==> src/rtl/dmem_access_ctrl_pkg.sv <==
// Shared definitions for the data-memory access controller: FSM state
// encodings, the default abort timeout and the timeout counter helper.
package dmem_access_ctrl_pkg;

    typedef enum logic [2:0] {
        S_IDLE     = 3'd0,
        S_CPU_ACC  = 3'd1,
        S_CPU_RESP = 3'd2,
        S_DBG_ACC  = 3'd3,
        S_DBG_RESP = 3'd4
    } state_t;

    localparam int TIMEOUT_DEFAULT = 15;
    localparam int CNT_W           = 8;

    // Saturating increment so a very long wait never wraps back to zero.
    function automatic logic [CNT_W-1:0] sat_inc(input logic [CNT_W-1:0] v);
        return (v == {CNT_W{1'b1}}) ? v : v + 1'b1;
    endfunction

endpackage

==> src/rtl/dmem_access_ctrl_rr_arb.sv <==
// Two-way round-robin select between the CPU and the debug port.
// A lone requester always wins; on a tie the side that did not win last goes.
module dmem_rr_arb (
    input  logic cpu_req,
    input  logic dbg_req,
    input  logic last_dbg,
    output logic any_req,
    output logic sel_dbg
);

    // Pure combinational select; the owner of last_dbg updates it on grant.
    always_comb begin
        any_req = cpu_req | dbg_req;
        sel_dbg = dbg_req & (~cpu_req | ~last_dbg);
    end

endmodule

==> src/rtl/dmem_access_ctrl.sv <==
// MEM-stage data-memory access sequencer. Serialises CPU loads/stores and
// debug commands onto one req/ack bus, aborts accesses that never see an
// ack, and stalls the upstream pipeline while a CPU access is pending.
module dmem_access_ctrl
    import dmem_access_ctrl_pkg::*;
#(
    parameter int AW      = 32,
    parameter int DW      = 32,
    parameter int TIMEOUT = TIMEOUT_DEFAULT
) (
    input  logic          clk,
    input  logic          reset,
    input  logic          mem_isValid,
    input  logic          mem_mem_read,
    input  logic          mem_mem_write,
    input  logic [AW-1:0] mem_addr,
    input  logic [DW-1:0] mem_sData,
    output logic          stall,
    output logic          mem_done,
    output logic          mem_err,
    output logic [DW-1:0] mem_lData,
    input  logic          dbg_req,
    input  logic          dbg_we,
    input  logic [AW-1:0] dbg_addr,
    input  logic [DW-1:0] dbg_wdata,
    output logic          dbg_gnt,
    output logic          dbg_done,
    output logic          dbg_err,
    output logic [DW-1:0] dbg_rdata,
    output logic          bus_req,
    output logic          bus_we,
    output logic [AW-1:0] bus_addr,
    output logic [DW-1:0] bus_wdata,
    input  logic          bus_ack,
    input  logic [DW-1:0] bus_rdata,
    output logic          bus_err
);

    localparam logic [CNT_W-1:0] CNT_LAST = 8'(TIMEOUT - 1);

    state_t           state;
    logic             last_dbg;
    logic [CNT_W-1:0] count;
    logic             cpu_req;
    logic             any_req;
    logic             sel_dbg;
    logic             in_acc;
    logic             acc_is_cpu;

    dmem_rr_arb u_arb (
        .cpu_req  (cpu_req),
        .dbg_req  (dbg_req),
        .last_dbg (last_dbg),
        .any_req  (any_req),
        .sel_dbg  (sel_dbg)
    );

    // Request decode and the combinational handshake outputs.
    always_comb begin
        cpu_req    = mem_isValid & (mem_mem_read | mem_mem_write);
        stall      = cpu_req & (state != S_CPU_RESP);
        dbg_gnt    = (state == S_IDLE) & sel_dbg;
        in_acc     = (state == S_CPU_ACC) | (state == S_DBG_ACC);
        acc_is_cpu = (state == S_CPU_ACC);
    end

    // Access FSM with bus latches, result registers and timeout counter.
    always_ff @(posedge clk) begin
        if (reset) begin
            state     <= S_IDLE;
            last_dbg  <= 1'b1;
            count     <= '0;
            bus_req   <= 1'b0;
            bus_we    <= 1'b0;
            bus_addr  <= '0;
            bus_wdata <= '0;
            bus_err   <= 1'b0;
            mem_done  <= 1'b0;
            mem_err   <= 1'b0;
            mem_lData <= '0;
            dbg_done  <= 1'b0;
            dbg_err   <= 1'b0;
            dbg_rdata <= '0;
        end else begin
            // Completion flags are single-cycle pulses.
            mem_done <= 1'b0;
            mem_err  <= 1'b0;
            dbg_done <= 1'b0;
            dbg_err  <= 1'b0;
            bus_err  <= 1'b0;
            case (state)
                S_IDLE: begin
                    if (any_req) begin
                        count    <= '0;
                        bus_req  <= 1'b1;
                        last_dbg <= sel_dbg;
                        if (sel_dbg) begin
                            bus_addr  <= dbg_addr;
                            bus_we    <= dbg_we;
                            bus_wdata <= dbg_wdata;
                            state     <= S_DBG_ACC;
                        end else begin
                            bus_addr  <= mem_addr;
                            bus_we    <= mem_mem_write;
                            bus_wdata <= mem_sData;
                            state     <= S_CPU_ACC;
                        end
                    end
                end
                S_CPU_ACC, S_DBG_ACC: begin
                    if (bus_ack) begin
                        bus_req <= 1'b0;
                        if (acc_is_cpu) begin
                            if (!bus_we) mem_lData <= bus_rdata;
                            mem_done <= 1'b1;
                            state    <= S_CPU_RESP;
                        end else begin
                            if (!bus_we) dbg_rdata <= bus_rdata;
                            dbg_done <= 1'b1;
                            state    <= S_DBG_RESP;
                        end
                    end else if (in_acc && count == CNT_LAST) begin
                        // Abort: a slave that never answers must not hang the core.
                        bus_req <= 1'b0;
                        bus_err <= 1'b1;
                        if (acc_is_cpu) begin
                            mem_lData <= '0;
                            mem_done  <= 1'b1;
                            mem_err   <= 1'b1;
                            state     <= S_CPU_RESP;
                        end else begin
                            dbg_rdata <= '0;
                            dbg_done  <= 1'b1;
                            dbg_err   <= 1'b1;
                            state     <= S_DBG_RESP;
                        end
                    end else begin
                        count <= sat_inc(count);
                    end
                end
                // The pipeline advances on this edge, so IDLE sees the next instruction.
                S_CPU_RESP, S_DBG_RESP: state <= S_IDLE;
                default:                state <= S_IDLE;
            endcase
        end
    end

endmodule

==> config.mk <==
export PLATFORM = ihp-sg13g2
export DESIGN_NAME = dmem_access_ctrl
export DESIGN_NICKNAME = d
export VERILOG_FILES = /design/src/rtl/dmem_access_ctrl_pkg.sv /design/src/rtl/dmem_access_ctrl_rr_arb.sv /design/src/rtl/dmem_access_ctrl.sv
export SDC_FILE = /design/constraint.sdc
export NUM_CORES = 1
export LEC_CHECK = 0
export ABC_AREA = 1
export BUFFER_PORTS_ARGS = -buffer_cell sg13g2_buf_1
export CAP_MARGIN = 10
export CORE_MARGIN = 35
export CORE_UTILIZATION = 45
export CTS_BUF_LIST = sg13g2_buf_8 sg13g2_buf_16
export CTS_CLUSTER_DIAMETER = 100
export CTS_CLUSTER_SIZE = 5
export DETAILED_ROUTE_END_ITERATION = 12
export PLACE_DENSITY = 0.74
export SLEW_MARGIN = 20
export SYNTH_ARGS = -nofsm -noshare
export SYNTH_HDL_FRONTEND = slang
export SYNTH_HIERARCHICAL = 1
export SYNTH_SLANG_ARGS = --single-unit
==> constraint.sdc <==
create_clock -name clk -period 1.1 [get_ports clk]
set_input_delay 0.11 -clock clk [delete_from_list [all_inputs] [get_ports clk]]
set_output_delay 0.11 -clock clk [all_outputs]
set_load 0.02 [all_outputs]
==> impl_results.md, run 1 <==
* Status: finished, violations left
* Failing checks: fanout limit, setup timing
* RR Endpoint: mem_lData[21]
* Antenna violations before repair at 0
* Hold WC Path Type: primary input to flop
* Clock Sinks at between 100 and 150
* Num CTS Buffers at just under 50
* Area Growth Syn to Fin at 76.1%
* Final min period at around 1200 ps
* RSZ-0062 raised after global routing: true
* CP Capture Type: flop
* Hold slack at about 14 ps
* Period utilisation layout at 112%
* Most numerous cell in the Yosys netlist: a21oi_1
* Fmax at 814 MHz
* Clk slew on worst S/H paths at about 30 ps
* CTS tree: built
* Ys Warns at 4
* Mapped Area at about 13,000 um2
* Reg2reg path depth at 11
* Max Slew Vio Count at 0
* Max-fanout violation count at 1
* Peak supply drop at roughly 9.5 mV
* Pleak at just under 0.6 uW
* ANT nets after route at 0
* CP required at 1330 ps
* PnR worst setup slack at -129 ps
* DRC at 0
* Reg2reg start: count[0]
* Vias at roughly 8,900
* Pin count of the biggest net entering global routing at 17
* First-pass GRT wire length at around 68 mm
* Mean Syn Cell Area at roughly 16 um2
* GRT overflow at 0
* CTS Buffer Depth at 3
* Critical path class: flop to flop
* Hold Path Cell Cnt at 4
* # setup viols final at 75
* Top-area cell type share of the netlist area at between 50% and 60%
* Slew @ Worst Pin at 285 ps
* Share of cells above drive strength 1 at between 20% and 30%
* Vias in the first global route at about 8,700
* Reg2reg setup slack at -130 ps
* Synth cell count leaders: a21oi_1, dfrbpq_1, nor2_1, nor2b_1, o21ai_1
* Hold_sp: mem_sData[24]
* GR Util All Layers at 10.6%
* Rel. slew slack at 88.6%
* Max Cap Viol at 0
* Setup Skew at around 12 ps
* Worst Setup SP: count[0]
* IO Port Bufs at 304
* Top post-synthesis cells by area: dfrbpq_1, a21oi_1, nor2b_1
* Die area at approximately 57,000 um2
* Yosys reg bits at roughly 150
* PwrDens at between 800 and 900 nW/um2
* Post-DP HPWL at roughly 32 mm
* Core footprint at approximately 28,000 um2
* Routability Congestion at approximately 0.63
* Synth Flop Type: dfrbpq_1
* Router iterations before antenna repair at 5
* Initial Utilization at between 40% and 50%
* Num ports at ~300
* Die width at between 200 and 250 um
* Wire length per cell at 32.6 um
* Root Driver: buf_8
* Via/cell ratio at 5.66
* Htree depth at 5
* Launching element type of the critical path: flop
* Final net count at 1,724
* Pre-CTS setup slack at -228 ps
* Critical path arrival at roughly 1500 ps
* Yosys cell types at 27
* Diode count at 0
* Die Y at approximately 240 um
* Final Power at roughly 19,000 uW
* Site Rows at 44
* WHS Endpoint: bus_wdata[24]
* # fillers at approximately 940
* Initial drt markers at between 700 and 800
* Post-synthesis sequential area ratio at a little under three fifths
* Post-Route WL at 51.1 mm
* Fin. Hold Viols at 0
* Insertion delay to the later sink of the worst-skew pair at between 300 and 400 ps
* Post-Syn Instances at about 800
* Critical path peak fanout at 7
* # Taps at 0
* Area leader, netlist: dfrbpq_1
-- worst max-delay path by stage --
stage | end | depth (start not counted)
finish | mem_lData[21] | 11
global placement | bus_wdata[23] | 11
global route | mem_lData[21] | 11
detailed placement | bus_wdata[4] | 12
floorplan | mem_lData[29] | 10
CTS | dbg_rdata[3] | 12
-- report_power, final --
| part | internal [uW] | switching, uW | total [uW] |
|---|---|---|---|
| Sequential | 8050 | 260 | 8310 |
| Clock | 4350 | 1960 | 6300 |
| Combinational | 1950 | 2040 | 3980 |
| Total | 14300 | 4250 | 18600 |
-- final cells by class --
cell class	instances	area, um2	share of cell area, %
multi-input cells	570	5600	24.6
clock buffers	49	1500	6.61
inverters	21	147	0.646
clock inverters	13	70.8	0.311
flip-flops and latches	147	7210	31.7
tie cells	147	1070	4.69
repair buffers	620	7160	31.5
-- sequential cells by signal, indices dropped and copies added (netlist names) --
signal and cells:
bus_addr 32, bus_err 1, bus_req 1, bus_wdata 32
bus_we 1, count 8, dbg_done 1, dbg_err 1
dbg_rdata 32, last_dbg 1, mem_done 1, mem_err 1
mem_lData 32, state 3
-- stage by stage --
step	instance area, um2	utilization [%]	cells	TNS, ps
2_1_floorplan	14000	-	948	0
3_3_place_gp	17400	61.8	1350	-3200
3_5_place_dp	17400	61.9	1351	-5490
4_1_cts	21400	76.2	1546	-567
5_1_grt	22800	81.0	1567	-10140
6_report	22800	81.0	1567	-3240
-- critical path: stages, from the launching register on --
cell,delay (ps)
dfrbpq_1,180
inv_2,30
nand4_1,150
nor2_2,100
nand2_2,50
nand2_2,50
nand2_2,60
nor2_2,80
buf_8,120
buf_8,90
nor2_1,60
nor3_1,120
-- cell usage in the layout (no fill, tap or decap), drive strengths merged --
cell	n
buf	548
nor4	2
a22oi	1
inv	34
nor2b	100
and3	1
nand2	53
dfrbpq	147
nor2	117
nand3	9
dlygate4sd3	121
nand4	3
and2	1
tiehi	147
o21ai	68
nor3	39
nand2b	3
a21oi	172
nand3b	1
-- cell families after synthesis --
family / Yosys count / share of synthesized area (%)
simple gates: 329 / 21.8
compound gates: 241 / 17.0
flops: 147 / 55.8
buf+inv: 84 / 5.38
other cells: 1 / 0.0562
-- repair_timing --
action | in CTS | in global routing
gates cloned | 0 | 0
resized for setup | 73 | 164
pin swaps | 11 | 35
endpoints found under the setup margin | 58 | 133
hold buffers | 120 | 1
setup buffers | 13 | 26
endpoints found under the hold margin | 84 | 1
-- per-layer routing --
| metal | routed length [um] | part of all wire, % | GRT usage, % | vias to the layer above |
|---|---|---|---|---|
| Metal2 | 24200 | 47 | 24.4 | 4191 |
| Metal1 | - | - | - | 4178 |
| Metal4 | 2980 | 5.8 | 0.417 | 10 |
| Metal5 | 224 | 0.44 | 0.150 | - |
| Metal3 | 23600 | 46 | 18.0 | 484 |
No activity file was read; power rests on OpenSTA's default activity.
==> run 2, diff against run 1 <==
--- a/config.mk
+++ b/config.mk
@@ -8,11 +8,11 @@
 export ABC_AREA = 1
 export BUFFER_PORTS_ARGS = -buffer_cell sg13g2_buf_1
 export CAP_MARGIN = 10
-export CORE_MARGIN = 35
+export CORE_MARGIN = 20
 export CORE_UTILIZATION = 45
 export CTS_BUF_LIST = sg13g2_buf_8 sg13g2_buf_16
 export CTS_CLUSTER_DIAMETER = 100
-export CTS_CLUSTER_SIZE = 5
+export CTS_CLUSTER_SIZE = 8
 export DETAILED_ROUTE_END_ITERATION = 12
 export PLACE_DENSITY = 0.74
 export SLEW_MARGIN = 20
==> impl_results.md, run 2 (synthesized netlist as in run 1, its figures left out) <==
* Max Slew Vio Count at 0
* Final min period at 1260 ps
* Reg2reg start: count[0]
* Gate power share at 22.1%
* Reg2reg setup slack at -160 ps
* Via/cell ratio at a little under 6
* Most frequent cells in the layout: buf_1, tiehi, dfrbpq_1, a21oi_1, dlygate4sd3_1
* CTS Buffer Depth at 3
* Slew @ Worst Pin at between 200 and 250 ps
* Reg2reg path depth at 12
* Max Cap Viol at 0
* Critical path arrival at about 1500 ps
* Routability Congestion at ~0.64
* Vias in the first global route at 8,520
* # fillers at 863
* Pin count of the biggest net entering global routing at 17
* Hold Path Cell Cnt at 4
* WHS Endpoint: bus_addr[29]
* Die width at 209 um
* Sw Pwr at between 4000 and 5000 uW
* ANT nets after route at 0
* Die area at around 44,000 um2
* CTS tree: built
* Fmax at 792 MHz
* DRC at 0
* PwrDens at slightly above 800 nW/um2
* Hold WC Path Type: primary input to flop
* Hold_sp: mem_addr[29]
* Peak supply drop at 7.18 mV
* CP Capture Type: flop
* Fin. Hold Viols at 0
* Pint at around 14,000 uW
* PnR worst setup slack at -163 ps
* Critical path peak fanout at 5
* Pleak at 0.585 uW
* Post-Route WL at ~50 mm
* RR Endpoint: dbg_rdata[18]
* Setup Skew at roughly 13 ps
* Failing checks: fanout limit, setup timing
* Htree depth at 5
* CP required at approximately 1300 ps
* Sw frac at 23.1%
* Final net count at between 1,500 and 2,000
* Clock Sinks at 147
* Core footprint at between 20,000 and 30,000 um2
* Reg power frac at between 40 and 50%
* Pre-CTS setup slack at -133 ps
* Critical path class: flop to flop
* IO Port Bufs at around 300
* Site Rows at between 40 and 50
* Post-DP HPWL at roughly 27 mm
* Launching element type of the critical path: flop
* Final Power at 18,800 uW
* Period utilisation layout at 115%
* Num CTS Buffers at 49
* Clk slew on worst S/H paths at 30 ps
* Num ports at a little over 300
* Insertion delay to the later sink of the worst-skew pair at ~380 ps
* Router iterations before antenna repair at 5
* Die Y at 209 um
* Max-fanout violation count at 1
* Vias at 9,251
* RSZ-0062 raised after global routing: true
* FF/Latch Area at 7210 um2
* Area Growth Syn to Fin at 79.0%
* GR Util All Layers at roughly 13%
* Most common cell after layout, fill and taps aside: buf_1
* GRT overflow at 0
* Multi-input gate area at between 5000 and 6000 um2
* Status: finished, violations left
* Diode count at 0
* # setup viols final at roughly 90
* Wire length per cell at 31.4 um
* Share of cells above drive strength 1 at 21.1%
* Initial drt markers at between 800 and 900
* Root Driver: buf_8
* Rel. slew slack at about nine tenths
* Antenna violations before repair at 0
* Clk pwr share at between 30% and 40%
* Initial Utilization at between 40% and 50%
* # Taps at 0
* First-pass GRT wire length at approximately 63 mm
==> run 2: cell count changes in the layout (fill, tap and decap cells not counted), moves of 10 or more <==
cell,previous run,this run
a21oi_1,155,139
a21oi_2,17,33
buf_1,401,387
buf_8,68,78
nor2_1,40,62
nor2_2,77,55
==> run 2: area by class of cell <==
class | count | share of cell area (%)
Tie cell | 147 | 4.61
Timing Repair Buffer | 619 | 32.4
Sequential cell | 147 | 31.2
Clock buffer | 49 | 6.51
Inverter | 21 | 0.573
Clock inverter | 13 | 0.306
Multi-Input combinational cell | 570 | 24.4
==> run 2: metrics by stage <==
stage                     TNS [ps]  instance area [um2]  instances  hold WS, ps  utilization, %
after floorplan                  0                14000        948          259               -
after global placement       -4760                17500       1345          293            62.3
after detailed placement     -8440                17500       1345          296            62.3
after CTS                    -2210                21600       1533        0.223            77.0
after global routing        -20480                23100       1566         11.6            82.3
final                        -7630                23100       1566         16.2            82.3
==> run 2: power by group through the flow <==
stage	clock [uW]	sequential (uW)	combinational (uW)
CTS	6300	8260	3060
finish	6370	8310	4160
floorplan	0	8580	1060
detailed placement	0	8310	2660
global placement	0	8290	2630
global route	6650	8340	4370
==> run 2: critical path, cell delays in order (launching register included) <==
cell	delay [ps]
dfrbpq_2	180
inv_2	30
nand4_1	160
nor2_2	100
nand2_2	60
nand2_2	50
nand2_2	100
buf_2	120
buf_8	90
buf_16	80
nor2_2	50
a21oi_2	40
nor2_1	60
==> run 2: repair_timing <==
action	in CTS	in global routing
endpoints found under the hold margin	86	0
pin swaps	12	58
gates resized for setup	86	158
endpoints found under the setup margin	78	136
setup buffers	5	36
hold buffers	123	0
cloned	0	0
==> run 2: per-layer routing <==
metal | track usage (%) | up-vias | wire length (um)
Metal1 | - | 4187 | -
Metal4 | 0.623 | 21 | 4780
Metal5 | 0 | - | 143
Metal3 | 20.0 | 671 | 20600
Metal2 | 31.3 | 4372 | 23700
==> run 2: worst max-delay path by stage <==
stage / startpoint / endpoint / slack, ps / cells after the start
2_1_floorplan: count[0] / mem_lData[29] / 30 / 10
3_3_place_gp: mem_mem_write / bus_addr[23] / -80 / 11
3_5_place_dp: mem_mem_write / bus_addr[19] / -130 / 11
4_1_cts: count[7] / dbg_rdata[17] / -90 / 11
5_1_grt: count[0] / dbg_rdata[31] / -290 / 12
6_report: count[0] / dbg_rdata[18] / -160 / 12
==> run 3, diff against run 2 <==
--- a/config.mk
+++ b/config.mk
@@ -14,6 +14,7 @@
 export CTS_CLUSTER_DIAMETER = 100
 export CTS_CLUSTER_SIZE = 8
 export DETAILED_ROUTE_END_ITERATION = 12
+export GPL_TIMING_DRIVEN = 0
 export PLACE_DENSITY = 0.74
 export SLEW_MARGIN = 20
 export SYNTH_ARGS = -nofsm -noshare
==> impl_results.md, run 3 (synthesized netlist as in run 1, its figures left out) <==
* WL Metal4 at slightly above 7 mm
* Post-DP HPWL at 29.5 mm
* Die width at ~210 um
* CTS tree: built
* Critical path arrival at 1570 ps
* Initial drt markers at between 900 and 1,000
* Placed Area at between 15,000 and 20,000 um2
* Failing checks: fanout limit, setup timing
* Most common cell after layout, fill and taps aside: buf_1
* Final Util at 84.4%
* Hold slack at 7.36 ps
* DRC at 0
* Vias at around 10,000
* GR Util All Layers at around 15%
* Max stage delay on crit path at roughly 190 ps
* Reg power frac at a little over two fifths
* Router iterations before antenna repair at 5
* Period utilisation layout at 120%
* Final net count at 1,727
* Hold WC Path Type: primary input to flop
* Insertion delay to the later sink of the worst-skew pair at approximately 370 ps
* Area Growth Syn to Fin at 83.6%
* Clk slew on worst S/H paths at about 30 ps
* RSZ-0062 raised after global routing: true
* Max Cap Viol at 0
* PnR worst setup slack at -225 ps
* Fin. Hold Viols at 0
* WL Metal2 at 26.5 mm
* IO Port Bufs at between 300 and 400
* Reg2reg path depth at 13
* Diode count at 0
* Status: finished, violations left
* Routed Metal3 length at 22.4 mm
* CP Capture Type: flop
* CTS Buffer Depth at 3
* # fillers at 813
* Sw frac at 23.9%
* Clock Sinks at approximately 150
* Max Used Layer: Metal5
* Launching element type of the critical path: flop
* Max Slew Vio Count at 0
* Pint at roughly 15,000 uW
* Site Rows at 44
* Slew @ Worst Pin at a little over 300 ps
* Num ports at about 310
* Share of cells above drive strength 1 at 23.5%
* Core footprint at between 20,000 and 30,000 um2
* Pleak at 0.566 uW
* # Taps at 0
* Sum of negative setup slack at -16,140 ps
* Die area at 43,900 um2
* WP buf/inv at 5
* Setup Skew at a little under 6 ps
* # setup viols final at around 140
* Wire length per cell at 35.8 um
* Placed cell count at ~1,300
* CP cell instances: inv_2 -> nand4_1 -> nor2_2 -> nand2_2 -> nand2_2 -> nand2_2 -> buf_8 -> buf_16 -> buf_1 -> buf_8 -> nor2_2 -> a21oi_2 -> nor2_2
* Critical path class: flop to flop
* Final Non-Filler Cells at 1,570
* Final min period at between 1000 and 1500 ps
* Via/cell ratio at ~6.2
* Vias in the first global route at between 9,000 and 10,000
* Post-Route WL at 56.3 mm
* Crit. path cell count at 13
* Fmax at between 700 and 800 MHz
* Die Y at 209 um
* Post-layout instance area at between 20,000 and 25,000 um2
* GRT overflow at 0
* Hold Path Cell Cnt at 5
* Antenna violations before repair at 0
* CP required at between 1000 and 1500 ps
* Critical-path top delay cell: dfrbpq_2
* Pin count of the biggest net entering global routing at 17
* Most frequent cells in the layout: buf_1, tiehi, dlygate4sd3_1, dfrbpq_1, a21oi_1
* Num CTS Buffers at 49
* Initial Utilization at 46.0%
* Htree depth at 5
* Critical path peak fanout at 6
* First-pass GRT wire length at between 70 and 80 mm
* Sw Pwr at 4600 uW
* Max-fanout violation count at 1
* Rel. slew slack at slightly below 90%
* Root Driver: buf_8
* Top Family by Delay on Critical Path: simple AND/OR/NAND/NOR gates
* Clk pwr share at about 33%
* Routability Congestion at 0.632
* Peak supply drop at about 12 mV
* ANT nets after route at 0
* Gate power share at 23.2%
* PwrDens at roughly 800 nW/um2
-- run 3: final cells by class --
class	instances	area (um2)	area share, %
Buffer	58	1090	4.61
Inverter	21	142	0.597
Multi-Input combinational cell	570	5820	24.5
Sequential cell	147	7220	30.4
Clock inverter	13	70.8	0.298
Clock buffer	49	1500	6.34
Timing Repair Buffer	565	6800	28.7
Tie cell	147	1070	4.50
-- run 3: path summary, 6_finish.rpt --
check,from,end,slack (ps)
max,count[7],dbg_rdata[2],-220
min,bus_rdata[18],dbg_rdata[18],7
max reg2reg,count[7],dbg_rdata[2],-220
min reg2reg,dbg_rdata[19],dbg_rdata[19],300
-- run 3: power groups by stage --
stage          clock (uW)  sequential (uW)  combinational [uW]
3_5_place_dp            0             8310                2330
6_report             6410             8340                4450
2_1_floorplan           0             8580                1060
3_3_place_gp            0             8290                2160
4_1_cts              6280             8280                3690
5_1_grt              6650             8370                4650
-- run 3: timing repair --
item	in CTS	in global routing
cloned	0	0
setup buffers	50	23
gates resized for setup	274	145
hold buffers	137	1
endpoints found under the hold margin	95	1
pin swaps	32	45
endpoints found under the setup margin	144	141
-- run 3: metrics by stage --
| step | power (uW) | setup WS, ps |
|---|---|---|
| detailed placement | 10600 | -778 |
| finish | 19200 | -225 |
| CTS | 18200 | -107 |
| global route | 19700 | -317 |
| global placement | 10400 | -413 |
| floorplan | 9650 | 33.4 |
-- run 3: tightest hold or removal path, delay by kind of cell --
family                 cells  cell delay (ps)
AO/OA/AOI/OAI              1               40
buffers and inverters      1               60
AND/OR/NAND/NOR            3              120
-- run 3: metal layers --
layer | global-route usage, % | up-vias
Metal4 | 2.06 | 26
Metal3 | 21.7 | 859
Metal5 | 0 | -
Metal1 | - | 4192
Metal2 | 37.0 | 4677
